**config.mk**
```make
export PLATFORM = asap7
export DESIGN_NAME = uart_frame_parser
export DESIGN_NICKNAME = d
export VERILOG_FILES = /design/src/rtl/uart_frame_parser.sv
export SDC_FILE = /design/constraint.sdc
export NUM_CORES = 1
export LEC_CHECK = 0
export BUFFER_PORTS_ARGS = -buffer_cell BUFx4_ASAP7_75t_R
export CORE_UTILIZATION = 40
export CORNER = BC
export DETAILED_ROUTE_END_ITERATION = 6
export SLEW_MARGIN = 10
export SYNTH_ARGS = -nofsm -noshare
export SYNTH_HDL_FRONTEND = slang
export SYNTH_SLANG_ARGS = --single-unit
```
**constraint.sdc**
```tcl
# times in ps, capacitances in fF
create_clock -name clk -period 700 [get_ports clk]
set_input_delay 140 -clock clk [delete_from_list [all_inputs] [get_ports clk]]
set_output_delay 140 -clock clk [all_outputs]
set_load 5 [all_outputs]
```
**src/rtl/uart_frame_parser.sv**
```systemverilog
// Frame parser for the UART receive path: HDR0 HDR1 CMD LEN PAYLOAD[LEN] CSUM.
// Streams payload bytes out as they arrive and flags each frame as good or bad.
module uart_frame_parser #(
    parameter logic [7:0] HDR0        = 8'hAA,
    parameter logic [7:0] HDR1        = 8'h55,
    parameter int         MAX_LEN     = 16,
    parameter int         TIMEOUT_CYC = 100000
) (
    input  logic       clk,
    input  logic       rst,
    input  logic       rx_done,
    input  logic [7:0] data_byte,
    output logic       pld_we,
    output logic [7:0] pld_addr,
    output logic [7:0] pld_data,
    output logic       frame_valid,
    output logic [7:0] frame_cmd,
    output logic [7:0] frame_len,
    output logic       csum_err,
    output logic       len_err,
    output logic       timeout_err,
    output logic [2:0] fsm_state
);

    localparam logic [2:0] IDLE     = 3'd0;
    localparam logic [2:0] WAIT_H1  = 3'd1;
    localparam logic [2:0] GET_CMD  = 3'd2;
    localparam logic [2:0] GET_LEN  = 3'd3;
    localparam logic [2:0] DATA     = 3'd4;
    localparam logic [2:0] GET_CSUM = 3'd5;

    localparam int         TW      = $clog2(TIMEOUT_CYC + 1);
    localparam logic [TW-1:0] T_LAST = TW'(TIMEOUT_CYC - 1);
    localparam logic [7:0] MAX_L   = 8'(MAX_LEN);

    logic [2:0]    state;
    logic [7:0]    cmd_q;
    logic [7:0]    len_q;
    logic [7:0]    idx_q;
    logic [7:0]    sum_q;
    logic [TW-1:0] timer_q;

    assign fsm_state = state;

    always_ff @(posedge clk or posedge rst) begin
        if (rst) begin
            state       <= IDLE;
            cmd_q       <= 8'd0;
            len_q       <= 8'd0;
            idx_q       <= 8'd0;
            sum_q       <= 8'd0;
            timer_q     <= '0;
            pld_we      <= 1'b0;
            pld_addr    <= 8'd0;
            pld_data    <= 8'd0;
            frame_valid <= 1'b0;
            frame_cmd   <= 8'd0;
            frame_len   <= 8'd0;
            csum_err    <= 1'b0;
            len_err     <= 1'b0;
            timeout_err <= 1'b0;
        end else begin
            pld_we      <= 1'b0;
            frame_valid <= 1'b0;
            csum_err    <= 1'b0;
            len_err     <= 1'b0;
            timeout_err <= 1'b0;

            if (rx_done) begin
                // A byte arriving on the expiry cycle still counts; the timer just restarts.
                timer_q <= '0;
                case (state)
                    IDLE: begin
                        if (data_byte == HDR0) state <= WAIT_H1;
                    end
                    WAIT_H1: begin
                        if (data_byte == HDR1)      state <= GET_CMD;
                        else if (data_byte != HDR0) state <= IDLE;
                    end
                    GET_CMD: begin
                        cmd_q <= data_byte;
                        sum_q <= data_byte;
                        state <= GET_LEN;
                    end
                    GET_LEN: begin
                        if (data_byte > MAX_L) begin
                            len_err <= 1'b1;
                            state   <= IDLE;
                        end else begin
                            len_q <= data_byte;
                            idx_q <= 8'd0;
                            sum_q <= sum_q + data_byte;
                            state <= (data_byte == 8'd0) ? GET_CSUM : DATA;
                        end
                    end
                    DATA: begin
                        pld_we   <= 1'b1;
                        pld_addr <= idx_q;
                        pld_data <= data_byte;
                        sum_q    <= sum_q + data_byte;
                        idx_q    <= idx_q + 8'd1;
                        if (idx_q == len_q - 8'd1) state <= GET_CSUM;
                    end
                    GET_CSUM: begin
                        if (data_byte == sum_q) begin
                            frame_valid <= 1'b1;
                            frame_cmd   <= cmd_q;
                            frame_len   <= len_q;
                        end else begin
                            csum_err <= 1'b1;
                        end
                        state <= IDLE;
                    end
                    default: state <= IDLE;
                endcase
            end else if (state != IDLE) begin
                if (timer_q == T_LAST) begin
                    timeout_err <= 1'b1;
                    timer_q     <= '0;
                    state       <= IDLE;
                end else begin
                    timer_q <= timer_q + 1'b1;
                end
            end else begin
                timer_q <= '0;
            end
        end
    end

endmodule

```
==> results of run 1 <==
## synthesized netlist by cell type (7+ instances only)
master	number
DFFASRHQNx1	89
INVx1	75
NAND2x1	70
OA21x2	53
BUFx2	29
AND3x1	27
AO21x1	17
AND2x2	16
OR3x1	15
OAI21x1	12
OR4x1	10
XOR2x2	10
NOR2x1	9
AND4x1	8
OA211x2	8
OR2x2	8
AOI21x1	7
XNOR2x2	7
## sequential cells by signal (all words and copies together), names as in the netlist, 3 cells and up
| name | cells |
|---|---|
| timer_q | 17 |
| cmd_q | 8 |
| frame_cmd | 8 |
| frame_len | 8 |
| idx_q | 8 |
| len_q | 8 |
| pld_addr | 8 |
| pld_data | 8 |
| sum_q | 8 |
| fsm_state | 3 |
## layout make-up
type                       instances  area share (%)
clock buffer                       9           1.076
tie                               89           4.562
multi-input combinational        324           40.32
sequential                        89           39.54
timing repair buffer              51           6.082
inverter                          77           3.998
clock inverter                     7           1.008
tap                              100           3.417
## logic make-up (layout without fill, tap and decap cells)
group / after synthesis / in the layout / share of synthesized area, %
buffers and inverters: 109 / 144 / 7.806
XOR/XNOR: 17 / 17 / 3.686
flip-flops: 89 / 89 / 45.61
adder cells (fa/ha/maj): 5 / 5 / 1.084
other: 1 / 89 / 0.05914
AO/OA/AOI/OAI: 119 / 119 / 18.67
AND/OR/NAND/NOR: 183 / 183 / 23.08
## worst paths after layout
kind                           endpoint  slack, ps  cells after the start         start
max                        fsm_state[0]        340                      6       rx_done
min reg2reg                 pld_addr[0]         40                      1   pld_addr[0]
max in group asynchronous  frame_len[6]        476                      3           rst
min in group asynchronous    timer_q[1]        118                      2           rst
max reg2reg                fsm_state[0]        391                      5  fsm_state[1]
min                         pld_addr[0]         40                      1   pld_addr[0]
## cells in the final DEF, fill, tap and decap left out, types with 4 or more instances in the layout
cell type	synthesis	final
AO21x1	17	17
AOI21x1	7	7
NAND2x1	70	70
NOR2x1	9	9
TIEHIx1	1	89
XOR2x2	10	10
INVx1	75	74
AO221x1	4	4
BUFx4	0	59
XNOR2x2	7	7
OR2x2	8	8
OR4x1	10	10
OA21x2	53	53
AND3x1	27	27
OR3x1	15	15
OAI21x1	12	12
AND4x1	8	8
AND2x2	16	16
OA211x2	8	8
DFFASRHQNx1	89	89
## worst max-delay path, stage by stage
cell and delay [ps]:
BUFx4 20, INVx1 18, OR3x1 90, INVx1 69
AOI221x1 34, AOI21x1 14
## per-stage QoR
stage               power [uW]  instance area [um^2]
finish                   820.3                 85.34
global route             850.4                 85.34
CTS                      822.6                 85.34
detailed placement       712.7                 83.56
global placement         708.6                 83.56
floorplan                642.8                 77.81
## routing by layer
metal	global-route usage [%]	wire length [um]	up-vias
M4	2.512	105	32
M7	0	0	-
M3	14.50	693	227
M1	-	-	1879
M2	16.56	581	2794
M5	1.573	24	0
M6	0	0	0
## power by group
part           switching [uW]  internal (uW)  leakage, uW
clock                    74.2           38.1      0.00119
sequential               65.5            238      0.00997
combinational             205            200       0.0321
==> impl_metrics.py, run 1 <==
metrics = {
    "outcome": {
        "status": "completed",
    },
    "floorplanning": {
        "pin_count": 51,
        "die_h_um": 15.60,
        "core-area_um2": 183.0,
        "die-area_um2": 243.3,
        "initial_core_util_pct": 40.42,
        "rows": 50,
        "die_w_um": 15.60,
    },
    "hold_path": {
        "hp-class": "register to register",
    },
    "cts": {
        "clkSinkCount": 89,
        "hold_buffers": 0,
        "cts_setup_buffers": 0,
        "clock_tree.buffer_depth": 2,
        "cts_max_level": 3,
        "cts-resized-gates": 0,
        "clkLatencyLatePin_ps": 50,
        "tritoncts": "done",
        "numCtsBuffers": 9,
        "clkSlewWorstSetupHoldPaths_ps": 22,
        "root_buffer": "BUFx4",
    },
    "logic_synthesis": {
        "synth_top_area_share_pct": 45.61,
        "synthTopCellsByArea": "DFFASRHQNx1 (46%), NAND2x1 (8.3%), OA21x2 (7.3%)",
        "netlist_area_um2": 73.96,
        "ys.warnings.count": 1,
        "async_flop_share_pct": 100.0,
        "synth_top_area_cell": "DFFASRHQNx1",
        "synthFlopType": "DFFASRHQNx1",
        "ys_ff_latch": 89,
        "synthCells": 523,
        "avgSynthCellArea_um2": 0.1414,
        "ys_types": 43,
        "ys_seq_area_share_pct": 45.61,
    },
    "global_route": {
        "grt_first_pass_wirelength_um": 2261,
        "grt_pass1_vias": 4549,
        "grt_max_degree": 56,
        "grt-ovfl-total": 0,
        "gr-usage-all-layers_pct": 7.185,
    },
    "sta": {
        "hold_slack_ps": 39.59,
        "rsz0062_at_grt": "no",
        "fmax_mhz": 2778,
        "fin_crit_ps": 360.0,
        "min_period_over_period_pct": 51.43,
        "timing_hold_violations_final": 0,
        "relSlewSlack_pct": 32.39,
        "finClkSkew_ps": 3.426,
        "worst_slew_pin_slew_ps": 216.3,
        "tns_ps": 0,
        "setup_violations": 0,
        "layout_setup_ws_ps": 340.0,
        "slew_violations": 0,
    },
    "setup_path": {
        "critPathRequiredTime_ps": 735,
        "critical_path_arrival_ps": 395,
        "path_max_fanout": 32,
        "crit_path_end_kind": "register",
        "critPathKind": "input pin to register",
        "cp-start-kind": "input pin",
    },
    "cells_and_area": {
        "nFillCells": 983,
        "final-seq-area_um2": 33.74,
        "final_util_pct": 46.64,
        "multi_input_comb_area_um2": 34.41,
        "nets": 654,
        "layout-area-overhead-vs-synth_pct": 15.38,
        "instances_no_fill": 746,
        "antenna_cells": 0,
        "drive_gt1_share_pct": 29.72,
    },
    "route": {
        "vias": 4932,
        "wl_per_cell_um": 1.882,
        "postRouteWirelength_um": 1404,
        "detail-route-antenna-nets": 0,
        "drt_iter0_markers": 147,
        "viasPerCell": 6.611,
        "drc": 0,
        "drt_first_pass_iters": 4,
    },
    "placed_design": {
        "routabilityCongestion": 0.5408,
        "dp_hpwl_um": 1010,
        "io_buffers": 50,
        "dpl.cell_count": 730,
        "pre_cts_ws_ps": 289.6,
    },
    "power_and_ir_drop": {
        "p_per_area_nw_per_um2": 9613,
        "peakVddDrop_mv": 1.732,
        "power.leakage_uw": 0.04328,
    },
    "job": {
        "drv_cap": 0,
    },
}
No activity file was read; power rests on OpenSTA's default activity.
==> run 2, diff against run 1 <==
ABC_AREA = 1   (was default)
clock period = 298 ps   (was 700 ps; I/O delays follow)
==> run 2 against run 1 <==
Against the previous run:
- hold slack lost 11 ps
- critical path depth rose by 1
- routed wire length rose by 4.4%
- clock power grew to 2.5 times the previous value
- sequential cell count unchanged
- clock-buffer cell count is 2 higher
- sequential share of layout area fell by 1.6 points
- first-iteration DRC count shrank 53%
- global-route usage up 0.26 points
- die area up 2.3%
- cell count grew 7.5%
- critical endpoint is now sum_q[6]
- largest cell class unchanged
==> impl_metrics.py, run 2 <==
metrics = {
    "outcome": {
        "status": "completed",
    },
    "global_route": {
        "grt.busiest_layer": "M2",
        "grt_pass1_vias": 4802,
        "grt_use_m3_pct": 14.93,
        "gr-usage-all-layers_pct": 7.449,
        "grt_first_pass_wirelength_um": 2354,
        "grt_max_degree": 31,
        "grt-ovfl-total": 0,
        "grt_use_m4_pct": 1.972,
        "grt_use_m2_pct": 17.51,
    },
    "power_and_ir_drop": {
        "peakVddDrop_mv": 4.473,
        "power.leakage_uw": 0.04493,
        "p_per_area_nw_per_um2": 20300,
    },
    "floorplanning": {
        "die-area_um2": 249.0,
        "initial_core_util_pct": 41.02,
        "pin_count": 51,
        "rows": 50,
        "core-area_um2": 185.2,
        "die_w_um": 15.78,
        "die_h_um": 15.78,
    },
    "logic_synthesis": {
        "netlist_area_um2": 75.96,
        "synthFlopType": "DFFASRHQNx1",
        "ys_seq_area_share_pct": 44.41,
        "avgSynthCellArea_um2": 0.1361,
        "synth_top_area_cell": "DFFASRHQNx1",
        "synthCells": 558,
        "yosysMostFrequentCell": "INVx1",
        "ys_types": 40,
        "synth_top_area_share_pct": 44.41,
        "synth_common_cells": "INVx1 (95), DFFASRHQNx1 (89), NOR2x1 (71), AO21x1 (44), AND3x1 (43)",
        "ys_ff_latch": 89,
        "async_flop_share_pct": 100.0,
        "synthTopCellsByArea": "DFFASRHQNx1 (44%), NOR2x1 (8.2%), INVx1 (5.5%)",
        "ys.warnings.count": 1,
    },
    "route": {
        "vias": 5058,
        "wl_per_cell_um": 1.828,
        "viasPerCell": 6.307,
        "postRouteWirelength_um": 1466,
        "drt_iter0_markers": 69,
        "m3WireLength_um": 722,
        "drt-m2-wl_um": 591,
        "drc": 0,
        "routed-wl-m4_um": 106,
        "detail-route-antenna-nets": 0,
        "drt_first_pass_iters": 2,
    },
    "cts": {
        "clkSinkCount": 89,
        "clock_tree.buffer_depth": 2,
        "cts_setup_buffers": 0,
        "tritoncts": "done",
        "hold_buffers": 0,
        "clkLatencyLatePin_ps": 49,
        "cts_max_level": 3,
        "cts-resized-gates": 0,
        "root_buffer": "BUFx4",
        "clkSlewWorstSetupHoldPaths_ps": 20,
        "numCtsBuffers": 9,
    },
    "hold_path": {
        "hp-class": "input pin to asynchronous set/reset pin",
    },
    "cells_and_area": {
        "antenna_cells": 0,
        "layout-area-overhead-vs-synth_pct": 16.97,
        "largest-register": "timer_q",
        "multi_input_comb_area_um2": 35.95,
        "nets": 711,
        "drive_gt1_share_pct": 22.51,
        "largest_register_ffs": 17,
        "final-seq-area_um2": 33.74,
        "final_util_pct": 47.98,
        "nFillCells": 999,
        "mostFrequentLayoutCell": "INVx1",
        "final_cell_mix": "INVx1 (94), DFFASRHQNx1 (89), TIEHIx1 (89)",
    },
    "setup_path": {
        "cpPeakStageDelay_ps": 57,
        "critical_path_arrival_ps": 280,
        "path_cells": "AND2x2 > AND2x4 > AO21x1 > AND2x2 > INVx1 > AO21x1 > OAI22x1",
        "path_max_fanout": 19,
        "cp-start-kind": "register",
        "critPathKind": "register to register",
        "crit_path_end_kind": "register",
        "critPathRequiredTime_ps": 333,
        "critical_path.slowest_cell": "DFFASRHQNx1",
        "r2r_slack_ps": 53,
    },
    "sta": {
        "min_period_over_period_pct": 82.20,
        "tns_ps": 0,
        "relSlewSlack_pct": 61.10,
        "fmax_mhz": 4082,
        "timing_hold_violations_final": 0,
        "rsz0062_at_grt": "no",
        "slew_violations": 0,
        "setup_violations": 0,
        "fin_crit_ps": 245.0,
        "worst_slew_pin_slew_ps": 124.5,
        "finClkSkew_ps": 3.482,
    },
    "placed_design": {
        "io_buffers": 50,
        "dp_hpwl_um": 1117,
        "routabilityCongestion": 0.5724,
    },
    "job": {
        "drv_cap": 0,
    },
}
==> run 2: kinds of logic (layout without fill, tap and decap cells) <==
kind of cell | count (synthesis) | count (layout) | share of synthesized area, %
AND/OR/NAND/NOR | 209 | 209 | 26.22
flip-flops | 89 | 89 | 44.41
other | 1 | 89 | 0.05758
buffers and inverters | 117 | 173 | 8.196
AO/OA/AOI/OAI | 121 | 121 | 16.60
adder cells (fa/ha/maj) | 3 | 3 | 0.7102
XOR/XNOR | 18 | 18 | 3.800
==> run 2: through the flow <==
stage	power (uW)	std cells	instance area, um^2	setup WS [ps]	hold WS [ps]
global placement	1529	787	86.91	43.10	40.03
global route	1876	802	88.85	44.83	26.63
finish	1804	802	88.85	53.04	28.95
detailed placement	1532	787	86.91	39.57	41.10
floorplan	1367	646	79.81	73.29	38.87
CTS	1817	802	88.85	51.60	28.71
==> run 2: final cells by class <==
class                   instances  area share, %
multi-input cells             351          40.47
flip-flops and latches         89          37.97
repair buffers                 56          6.400
inverters                     102          5.317
tie cells                      89          4.381
well taps                     100          3.282
clock buffers                  11          1.493
clock inverters                 4         0.6892
==> run 2: worst paths after layout <==
check,cells after the start,to,startpoint
max in group asynchronous,3,len_q[3],rst
setup / recovery,7,sum_q[6],fsm_state[1]
setup reg to reg,7,sum_q[6],fsm_state[1]
min in group clk,2,cmd_q[0],data_byte[0]
hold reg to reg,1,sum_q[7],sum_q[7]
hold / removal,2,timer_q[16],rst
==> run 2: per-layer routing <==
layer | part of all wire (%) | up-vias
M2 | 40 | 2832
M1 | - | 1956
M7 | 0 | -
M5 | 3.1 | 0
M4 | 7.2 | 50
M6 | 0 | 0
M3 | 49 | 220
==> run 2: critical path: cells and delay by family, from the launching register on <==
kind            cells  cell delay, ps
buf+inv             1              26
simple gates        3              98
compound gates      3              47
flops               1              57
==> run 2: where the power goes <==
| group | total (uW) | leakage, uW | internal (uW) | switching [uW] |
|---|---|---|---|---|
| Sequential | 611 | 0.00977 | 516 | 95.0 |
| Combinational | 908 | 0.0338 | 398 | 510 |
| Clock | 285 | 0.00139 | 121 | 164 |
| Total | 1800 | 0.0449 | 1040 | 769 |
==> run 3, diff against run 2 <==
ABC_AREA = 0   (was 1)
clock period = 198 ps   (was 298 ps; I/O delays follow)
==> run 3 against run 2 <==
Against the previous run:
- the flow now finishes with violations (setup timing)
- first-iteration DRC count rose by 83%
- maximum frequency rose by 5.0%
- routed wire length is 8.7% higher
- cell count is 8.1% higher
- clock skew increased by 0.12 ps
- sequential cell count unchanged
- clock power increased by 52%
- clock-buffer cell count rose by 4
- core utilization up 5.6 points
- sequential share of layout area shrank 3.6 points
- setup slack worse by 88 ps
- non-clock buffer count up 115
- critical path type unchanged
==> impl_metrics.py, run 3 (same netlist as run 1, synthesis figures left out) <==
metrics = {
    "setup_path": {
        "critPathKind": "register to register",
        "crit_path_end_kind": "register",
        "critical_path_arrival_ps": 280,
        "critPathRequiredTime_ps": 245,
        "worstReg2RegStart": "sum_q[1]",
        "path_max_fanout": 4,
        "r2r_end": "sum_q[6]",
        "crit_start": "sum_q[1]",
        "r2r_slack_ps": -35,
        "cp-endpoint": "sum_q[6]",
        "reg2regPathDepth": 11,
        "cp-start-kind": "register",
    },
    "placed_design": {
        "io_buffers": 50,
        "place_area_um2": 93.33,
        "dpl.cell_count": 830,
        "routabilityCongestion": 0.5645,
        "dp_hpwl_um": 1187,
        "pre_cts_ws_ps": -39.71,
    },
    "cts": {
        "clock_tree.buffer_depth": 2,
        "root_buffer": "BUFx4",
        "tritoncts": "done",
        "clkSinkCount": 89,
        "numCtsBuffers": 9,
        "clkSlewWorstSetupHoldPaths_ps": 20,
        "cts_max_level": 3,
        "clkLatencyLatePin_ps": 49,
    },
    "route": {
        "drc": 0,
        "wl_per_cell_um": 1.837,
        "detail-route-antenna-nets": 0,
        "drt_iter0_markers": 126,
        "vias": 5529,
        "postRouteWirelength_um": 1593,
        "drt_first_pass_iters": 4,
        "viasPerCell": 6.377,
    },
    "floorplanning": {
        "die_w_um": 15.60,
        "core-area_um2": 183.0,
        "die_h_um": 15.60,
        "rows": 50,
        "pin_count": 51,
        "die-area_um2": 243.3,
        "initial_core_util_pct": 40.42,
    },
    "global_route": {
        "grt-ovfl-total": 0,
        "grt_max_degree": 63,
        "grt_first_pass_wirelength_um": 2541,
        "grt_pass1_vias": 5182,
        "gr-usage-all-layers_pct": 8.042,
    },
    "sta": {
        "hold_slack_ps": 8.356,
        "timing_hold_violations_final": 0,
        "fmax_mhz": 4286,
        "finClkSkew_ps": 3.605,
        "worst_slew_pin_slew_ps": 135.2,
        "setup_violations": 26,
        "relSlewSlack_pct": 57.76,
        "slew_violations": 0,
        "min_period_over_period_pct": 117.8,
        "fin_crit_ps": 233.3,
        "layout_setup_ws_ps": -35.29,
        "rsz0062_at_grt": "yes",
    },
    "power_and_ir_drop": {
        "switching_share_pct": 38.69,
        "power_switching_uw": 1298,
        "power_frac_comb_pct": 57.2,
        "pwr-share-clk_pct": 12.9,
        "p_seq_share_pct": 29.9,
        "power.leakage_uw": 0.05836,
        "p_int_uw": 2056,
        "p_per_area_nw_per_um2": 34180,
        "peakVddDrop_mv": 7.776,
    },
    "cells_and_area": {
        "mostFrequentLayoutCell": "BUFx3",
        "drive_gt1_share_pct": 42.50,
        "final_util_pct": 53.63,
        "layout-area-overhead-vs-synth_pct": 32.66,
        "largest-register": "timer_q",
        "antenna_cells": 0,
        "final_area_um2": 98.12,
        "largest_register_ffs": 17,
        "final_cell_mix": "BUFx3 (100), DFFASRHQNx1 (89), TIEHIx1 (89)",
        "nets": 775,
        "nFillCells": 987,
        "instances_no_fill": 867,
    },
    "hold_path": {
        "hp-class": "input pin to asynchronous set/reset pin",
    },
    "outcome": {
        "failed_checks": "setup timing",
        "status": "complete, but fails checks",
    },
    "job": {
        "drv_cap": 0,
    },
}
-- run 3: cell count changes in the layout (fill, tap and decap cells not counted), moves of 7 or more --
cell / before / now
BUFx6f: 1 / 20
AO21x1: 44 / 16
AND3x1: 43 / 27
NAND2x1: 38 / 67
BUFx3: 5 / 100
NOR2x1: 71 / 8
OA21x2: 9 / 53
OAI21x1: 30 / 12
OR3x1: 1 / 14
INVx1: 94 / 69
AO21x2: 16 / 1
OA211x2: 1 / 8
AOI21x1: 16 / 7
AND2x2: 18 / 11
-- run 3: power by group through the flow --
stage | registers, uW | logic (uW) | clock network (uW)
2_1_floorplan | 1010 | 1290 | 0
3_3_place_gp | 1020 | 1780 | 0
3_5_place_dp | 1020 | 1790 | 0
4_1_cts | 1000 | 1860 | 439
5_1_grt | 1020 | 1990 | 457
6_report | 1000 | 1920 | 432
-- run 3: area by class of cell --
| cell class | instances | area (um^2) | area share [%] |
|---|---|---|---|
| tap | 100 | 2.916 | 2.972 |
| multi-input combinational | 325 | 35.41 | 36.09 |
| clock inverter | 1 | 0.08748 | 0.08915 |
| inverter | 77 | 3.514 | 3.581 |
| sequential | 89 | 33.74 | 34.38 |
| clock buffer | 15 | 1.677 | 1.709 |
| tie | 89 | 3.893 | 3.967 |
| timing repair buffer | 171 | 16.88 | 17.21 |
-- run 3: per-stage QoR --
step / setup TNS, ps / total power, uW
finish: -196.5 / 3354
global placement: -1010 / 2801
CTS: -142.2 / 3302
floorplan: -178.0 / 2298
global route: -356.5 / 3462
detailed placement: -1067 / 2815
-- run 3: how the worst min path moves through the flow --
stage,startpoint,endpoint,cells past startpoint
after floorplan,pld_addr[0],pld_addr[0],1
after global placement,pld_addr[0],pld_addr[0],1
after detailed placement,pld_addr[0],pld_addr[0],1
after CTS,rst,frame_cmd[6],3
after global routing,rst,frame_cmd[6],3
final,rst,frame_cmd[6],3
-- run 3: repair_timing --
item / 4_1_cts / 5_1_grt
pin swaps: 31 / 18
hold buffers: 0 / 0
setup buffers: 13 / 5
endpoints found under the setup margin: 40 / 48
cloned: 2 / 2
resized for setup: 12 / 17
-- run 3: metal layers --
layer / wire [um] / track usage (%) / vias up / share of wire [%]
M1: - / - / 2122 / -
M2: 658 / 19.48 / 3122 / 41
M3: 778 / 16.09 / 253 / 49
M4: 129 / 2.029 / 32 / 8.1
M5: 26 / 1.707 / 0 / 1.6
M6: 0 / 0 / 0 / 0
M7: 0 / 0 / - / 0
-- run 3: critical path: stages (launching register included) --
cell         delay, ps
DFFASRHQNx1         47
INVx2               10
AOI22x1             14
NOR2x1               8
MAJx2               21
FAx1                20
INVx1               12
MAJx2               20
MAJx2               23
AO21x1              16
AO32x1              21
OR2x2               16
